[src/rtl/hermes_local_injector.sv]
// Local-port packetizer for a Hermes router: turns a (target, length) command plus a
// payload word stream into a header flit and payload flits, paced by the router credit.
module hermes_local_injector #(
  parameter int FLIT_SIZE = 32,
  parameter int LEN_W     = 8
) (
  input  logic                 clk_i,
  input  logic                 rst_i,
  input  logic                 cmd_valid_i,
  output logic                 cmd_ready_o,
  input  logic [15:0]          cmd_target_i,
  input  logic [LEN_W-1:0]     cmd_len_i,
  input  logic                 pld_valid_i,
  output logic                 pld_ready_o,
  input  logic [FLIT_SIZE-1:0] pld_data_i,
  output logic                 tx_o,
  output logic                 eop_o,
  output logic [FLIT_SIZE-1:0] data_o,
  input  logic                 credit_i,
  output logic                 busy_o,
  output logic                 pkt_sent_o
);

  typedef enum logic [1:0] {IDLE, HDR, PLD} state_t;

  state_t               state_q, state_d;
  logic [15:0]          target_q, target_d;
  logic [LEN_W-1:0]     remaining_q, remaining_d;
  logic                 tx_q, eop_q, pkt_sent_q;
  logic [FLIT_SIZE-1:0] data_q;

  logic                 reg_free;
  logic                 cmd_accept;
  logic                 load;
  logic                 load_eop;
  logic [FLIT_SIZE-1:0] load_data;

  function automatic logic [FLIT_SIZE-1:0] header_flit(input logic [15:0] target);
    logic [FLIT_SIZE-1:0] flit;
    flit       = '0;
    flit[15:0] = target;
    return flit;
  endfunction

  // The output register may take a new flit when it is empty or its flit leaves this cycle.
  assign reg_free = !tx_q || credit_i;

  // NOTE: every always_comb output gets a default before the case, so no path leaves a
  // signal unassigned and no latch is inferred.
  always_comb begin
    state_d     = state_q;
    target_d    = target_q;
    remaining_d = remaining_q;
    load        = 1'b0;
    load_eop    = 1'b0;
    load_data   = data_q;
    cmd_ready_o = 1'b0;
    cmd_accept  = 1'b0;
    pld_ready_o = 1'b0;

    case (state_q)
      IDLE: begin
        cmd_ready_o = !rst_i;
        cmd_accept  = cmd_valid_i && !rst_i;
        if (cmd_accept) begin
          target_d    = cmd_target_i;
          remaining_d = cmd_len_i;
          if (reg_free) begin
            load      = 1'b1;
            load_data = header_flit(cmd_target_i);
            load_eop  = (cmd_len_i == '0);
            state_d   = (cmd_len_i == '0) ? IDLE : PLD;
          end else begin
            state_d = HDR;
          end
        end
      end
      HDR: begin
        if (reg_free) begin
          load      = 1'b1;
          load_data = header_flit(target_q);
          load_eop  = (remaining_q == '0);
          state_d   = (remaining_q == '0) ? IDLE : PLD;
        end
      end
      PLD: begin
        pld_ready_o = reg_free;
        if (pld_valid_i && reg_free) begin
          load        = 1'b1;
          load_data   = pld_data_i;
          load_eop    = (remaining_q == LEN_W'(1));
          remaining_d = remaining_q - LEN_W'(1);
          if (remaining_q == LEN_W'(1)) state_d = IDLE;
        end
      end
      default: state_d = IDLE;
    endcase
  end

  // NOTE: sequential state uses non-blocking assignments so every register samples
  // pre-edge values regardless of statement order.
  always_ff @(posedge clk_i) begin
    if (rst_i) begin
      state_q     <= IDLE;
      target_q    <= '0;
      remaining_q <= '0;
      tx_q        <= 1'b0;
      eop_q       <= 1'b0;
      data_q      <= '0;
      pkt_sent_q  <= 1'b0;
    end else begin
      state_q     <= state_d;
      target_q    <= target_d;
      remaining_q <= remaining_d;
      pkt_sent_q  <= tx_q && credit_i && eop_q;
      if (load) begin
        tx_q   <= 1'b1;
        eop_q  <= load_eop;
        data_q <= load_data;
      end else if (reg_free) begin
        // Flit left (or register idle) and nothing new: drop valid, data may stay.
        tx_q  <= 1'b0;
        eop_q <= 1'b0;
      end
    end
  end

  assign tx_o       = tx_q;
  assign eop_o      = eop_q;
  assign data_o     = data_q;
  assign pkt_sent_o = pkt_sent_q;
  assign busy_o     = (state_q != IDLE) || tx_q;

endmodule

[config.mk]
export PLATFORM = asap7
export DESIGN_NAME = hermes_local_injector
export DESIGN_NICKNAME = d
export VERILOG_FILES = /design/src/rtl/hermes_local_injector.sv
export SDC_FILE = /design/constraint.sdc
export NUM_CORES = 1
export LEC_CHECK = 0
export ABC_CLOCK_PERIOD_IN_PS = 288
export BUFFER_PORTS_ARGS = -buffer_cell BUFx2_ASAP7_75t_R
export CELL_PAD_IN_SITES_DETAIL_PLACEMENT = 1
export CELL_PAD_IN_SITES_GLOBAL_PLACEMENT = 2
export CORE_ASPECT_RATIO = 1.1
export CORE_UTILIZATION = 33
export CORNER = TC
export DETAILED_ROUTE_END_ITERATION = 10
export GPL_TIMING_DRIVEN = 0
export PLACE_DENSITY_LB_ADDON = 0.1
export RECOVER_POWER = 100
export SLEW_MARGIN = 25
export SYNTH_ARGS = -nofsm -noshare
export SYNTH_HDL_FRONTEND = slang
export SYNTH_SLANG_ARGS = --single-unit
[constraint.sdc]
# times in ps, capacitances in fF
create_clock -name clk_i -period 288 [get_ports clk_i]
set_clock_uncertainty 10 [all_clocks]
set_input_delay 28.8 -clock clk_i [delete_from_list [all_inputs] [get_ports clk_i]]
set_output_delay 28.8 -clock clk_i [all_outputs]
set_load 2 [all_outputs]
Yosys cells after proc, flatten, opt, wreduce, memory -nomap -nowiden
Index checks and enable logic that the tools add are counted.
{"block": "word_totals", "reg_bits": 61, "out_inout_bits": 38, "elab_cells": 65}
{"block": "op_classes", "add_sub_neg": 1, "eq_ne": 8, "n_mux": 30, "reduce_logical": 19}
{"cell": "$mux 32", "count": 4}
{"cell": "$pmux 32 s3", "count": 1}
{"cell": "$logic_not 8->1", "count": 2}
{"cell": "$mux 8", "count": 2}
{"cell": "$pmux 8 s2", "count": 1}
{"cell": "$mux 2", "count": 7}
{"cell": "$mux 1", "count": 12}
{"cell": "$ne 2x2->1 const B", "count": 5}
{"cell": "$eq 8x1->1 const B", "count": 1}
{"cell": "$sub 8x1->8 const B", "count": 1}
{"cell": "$pmux 1 s3", "count": 2}
{"cell": "$pmux 2 s3", "count": 1}
{"cell": "$reduce_and 6->1", "count": 1}
{"cell": "$reduce_bool 2->1", "count": 3}
{"cell": "$logic_and 1x1->1", "count": 4}
{"cell": "$reduce_and 4->1", "count": 1}
{"cell": "$reduce_and 3->1", "count": 1}
{"cell": "$reduce_bool 3->1", "count": 1}
{"cell": "$eq 2x1->1 const B", "count": 1}
{"cell": "$eq 2x2->1 const B", "count": 1}
{"cell": "$logic_not 1->1", "count": 2}
{"cell": "$logic_not 2->1", "count": 1}
{"cell": "$logic_or 1x1->1", "count": 2}
{"cell": "$reduce_and 2->1", "count": 1}

Longest topological paths before layout
{"block": "logic_depth", "ltp_word": 6, "depth_mapped": 8, "ltp_nobuf": 5}

Worst setup path before layout
OpenSTA, ideal clock, no wires.
{"block": "synth_timing", "path_kind": "flip-flop to flip-flop", "startpoint": "register state_q[1]", "endpoint": "register remaining_q[0]", "setup_time_ps": 20.1, "t_arrival_ps": 236.3, "slack_ps": 21.6, "path_stages_with_launch": 9, "cell_sequence": "DFFHQNx1 -> INVx3 -> AND2x2 -> BUFx6f -> AO21x1 -> BUFx6f -> BUFx12f -> NAND2x1 -> OA211x2"}
{"block": "synth_via", "elab_chain_cells": 3}
{"item": "start: declaration", "line": "26", "rtl": "state_t state_q, state_d;"}
{"item": "start signal: assignment", "line": "112", "rtl": "state_q <= state_d;"}
{"item": "$eq 2x2->1 or $logic_not 2->1 (tied branches)", "line": "61", "rtl": "case (state_q)"}
{"item": "$ne 2x2->1 (no source line) or $reduce_bool 2->1 (tied branches)"}
{"item": "$reduce_and 3->1 (no source line)"}
{"item": "end signal: assignment", "line": "114", "rtl": "remaining_q <= remaining_d;"}
{"item": "end: declaration", "line": "28", "rtl": "logic [LEN_W-1:0] remaining_q, remaining_d;"}
Several ways; a longest one is shown, not always the timed one.
A chain may end at the register's enable or synchronous reset.

Worst setup path after layout
{"block": "layout_timing", "startpoint": "register state_q[1]", "endpoint": "register remaining_q[5]"}
The elaborated chain is that of the path after synthesis.

==> impl_metrics.json <==
{
  "status": "finished, final reports clean",
  "worstSetupStartpoint": "state_q[1]",
  "p_per_area_mw_per_mm2": 11300,
  "rr_startpoint": "state_q[1]",
  "crit_family": "buffers and inverters",
  "clockBufferDepth": 2,
  "clock.fmax_mhz": 3580,
  "worst_setup_path_start_kind": "register",
  "final_nets": 616,
  "endpoint_kind": "register",
  "ys_seq_area_share_pct": 37.3,
  "synth_fp_nets": 447,
  "gr-total-overflow": 0,
  "grt_max_degree": 11,
  "drt.antenna.violating_nets": 0,
  "cts_root_buffer": "BUFx4",
  "stdcell_area_sq_um": 63.7,
  "finalHoldViolCount": 0,
  "path_buf_inv": 4,
  "die-height_um": 14.6,
  "num_io_pins": 99,
  "grt_use_total_pct": 8.20,
  "path_depth": 8,
  "hold_path.class": "in -> reg",
  "relSlewSlack_pct": 77.8,
  "cp_max_fo": 10,
  "synth.cell_area_sq_um": 47.7,
  "rrSetupSlack_ps": 8,
  "syn2layout_area_growth_pct": 33.7,
  "cts_htree_levels": 3,
  "n_fill_cell": 992,
  "cts_buffers": 9,
  "place_congestion": 0.524,
  "drc": 0,
  "drive_above_1_share_pct": 56.8,
  "rsz0062_at_grt": "no",
  "core_area_sq_um": 142,
  "cts_sinks": 61,
  "totalPowerFinal_mw": 0.722,
  "numPortBuffers": 97,
  "critPathCapture": "remaining_q[5]",
  "slew_violations": 0,
  "routed_wl_mm": 1.25,
  "place_area_sq_um": 57.4,
  "reg2reg_to": "remaining_q[5]",
  "synthCells": 386,
  "drtPass1Iterations": 2,
  "dp_slack_ps": 1.91,
  "period_share_pct": 97.1,
  "dieArea_sq_um": 197,
  "setup_viol": 0,
  "rows": 46,
  "slowest_stage": "DFFHQNx1",
  "r2r_cells": 8,
  "ys_ff_latch": 61,
  "grt_pass1_wl_mm": 2.00,
  "yosys_warnings": 1,
  "clock_latency_ps": 62,
  "die_w_um": 13.5,
  "clkSlewWorstSetupHoldPaths_ps": 20,
  "drv_cap": 0,
  "crit_arrival_ps": 317,
  "p_leak_nw": 60.2,
  "first_iter_violations": 61,
  "cp_common_cell": "AO21x1",
  "cts_tree": "built",
  "post-route-min-period_ps": 280,
  "initial_core_util_pct": 33.7,
  "fin_ws_ps": 8.49,
  "ys_types": 33,
  "hpwlAfterDp_um": 919,
  "critical_path_class": "reg -> reg",
  "wl_per_cell_um": 1.93,
  "antenna_cells": 0,
  "required_ps": 326,
  "path_cells": "INVx3 -> AND2x2 -> BUFx3 -> AO21x1 -> BUFx6f -> BUFx12f -> AO21x1 -> AOI21x1",
  "via_per_inst": 6.20,
  "fin_tns_setup_ps": 0,
  "peakVddDrop_mv": 2.68,
  "max_stage_delay_ps": 73,
  "synth_area_per_cell_sq_um": 0.123,
  "worst_slew_pin_slew_ps": 71.0,
  "grt_pass1_vias": 4146,
  "vias": 4032
}
-- worst reg2reg max path, stage delays in order, from the launching register on --
cell	delay [ps]
DFFHQNx1	73
INVx3	16
AND2x2	23
BUFx3	28
AO21x1	33
BUFx6f	22
BUFx12f	24
AO21x1	25
AOI21x1	12
-- cell usage in the layout, fill, tap and decap left out, types with 7 or more instances in the layout --
| cell | synthesis | routed |
|---|---|---|
| OAI21x1 | 23 | 23 |
| INVx1 | 59 | 59 |
| OA21x2 | 47 | 47 |
| DFFHQNx1 | 61 | 61 |
| AOI21x1 | 8 | 8 |
| BUFx4 | 0 | 9 |
| AND2x2 | 39 | 39 |
| AO21x1 | 11 | 11 |
| BUFx3 | 3 | 8 |
| BUFx2 | 17 | 169 |
| AOI22x1 | 13 | 13 |
| AND3x1 | 25 | 25 |
| NAND2x1 | 11 | 11 |
| OA211x2 | 22 | 22 |
| NOR2x1 | 7 | 7 |
| BUFx6f | 7 | 9 |
-- sequential cells by signal, indices dropped and copies added, names as in the netlist --
| signal | flops |
|---|---|
| state_q | 2 |
| remaining_q | 8 |
| tx_o | 1 |
| eop_o | 1 |
| target_q | 16 |
| data_o | 32 |
| pkt_sent_o | 1 |
-- layer usage --
layer	vias up	GRT usage [%]	wire length, um	share of wire (%)
M1	1642	-	-	-
M2	2122	17.6	525	42
M3	207	16.4	593	47
M4	61	2.82	82	6.5
M5	0	3.06	50	4.0
M6	0	0	0	0
M7	-	0	0	0
-- stage by stage --
step	hold slack (ps)	std cells	util, %
2_1_floorplan	26.7	386	-
3_3_place_gp	46.3	575	40.6
3_5_place_dp	46.6	575	40.6
4_1_cts	1.07	645	44.6
5_1_grt	0.576	650	45.0
6_report	3.35	650	45.0
-- kinds of logic after synthesis --
| kind of cell | after synthesis | share of synthesized area [%] |
|---|---|---|
| compound gates | 132 | 31.2 |
| flops | 61 | 37.3 |
| simple gates | 103 | 19.6 |
| buf+inv | 90 | 11.8 |
-- synthesized netlist by cell type --
| cell type | number | area (sq um) |
|---|---|---|
| AND2x2 | 39 | 3.41 |
| AND2x4 | 1 | 0.146 |
| AND3x1 | 25 | 2.19 |
| AND4x1 | 5 | 0.510 |
| AND4x2 | 1 | 0.117 |
| AND5x1 | 1 | 0.117 |
| AO21x1 | 11 | 0.962 |
| AO221x1 | 1 | 0.146 |
| AO32x1 | 5 | 0.583 |
| AOI211x1 | 1 | 0.175 |
| AOI21x1 | 8 | 0.933 |
| AOI22x1 | 13 | 1.90 |
| BUFx12f | 1 | 0.262 |
| BUFx2 | 17 | 1.24 |
| BUFx3 | 3 | 0.262 |
| BUFx4f | 1 | 0.117 |
| BUFx6f | 7 | 1.02 |
| DFFHQNx1 | 61 | 17.8 |
| INVx1 | 59 | 2.58 |
| INVx3 | 1 | 0.0729 |
| INVx4 | 1 | 0.0875 |
| NAND2x1 | 11 | 0.962 |
| NOR2x1 | 7 | 0.612 |
| NOR3x1 | 1 | 0.160 |
| OA211x2 | 22 | 2.57 |
| OA21x2 | 47 | 4.80 |
| OAI21x1 | 23 | 2.68 |
| OAI22x1 | 1 | 0.146 |
| OR2x2 | 3 | 0.262 |
| OR3x1 | 5 | 0.437 |
| OR3x2 | 1 | 0.102 |
| OR4x1 | 2 | 0.204 |
| OR5x1 | 1 | 0.117 |
-- worst min path at each step --
stage	start	endpoint	slack, ps	cells after the start
floorplan	cmd_target_i[0]	target_q[0]	27	2
global placement	cmd_target_i[1]	target_q[1]	46	3
detailed placement	cmd_target_i[1]	target_q[1]	47	3
CTS	cmd_len_i[1]	remaining_q[1]	1	3
global route	cmd_len_i[3]	remaining_q[3]	0.6	4
finish	cmd_len_i[3]	remaining_q[3]	3	4
-- power by group --
part,internal [mW],switching (mW)
sequential,0.286,0.0167
combinational,0.119,0.110
clock,0.101,0.0890
total,0.507,0.215
-- final cells by class --
class,instances,area [sq um],share of cell area (%)
tap,92,2.68,4.21
multi-input combinational,235,24.2,38.0
inverter,61,2.74,4.30
sequential,61,17.8,27.9
timing repair buffer,159,11.7,18.4
clock buffer,14,1.63,2.56
buffer,28,2.93,4.60
-- timing repair --
action | 4_1_cts | 5_1_grt
pin swaps | 0 | 0
setup buffers | 1 | 4
hold buffers | 55 | 2
gates resized for setup | 2 | 5
hold endpoints to repair | 41 | 2
setup endpoints to repair | 2 | 38
No activity file was read; power rests on OpenSTA's default activity.
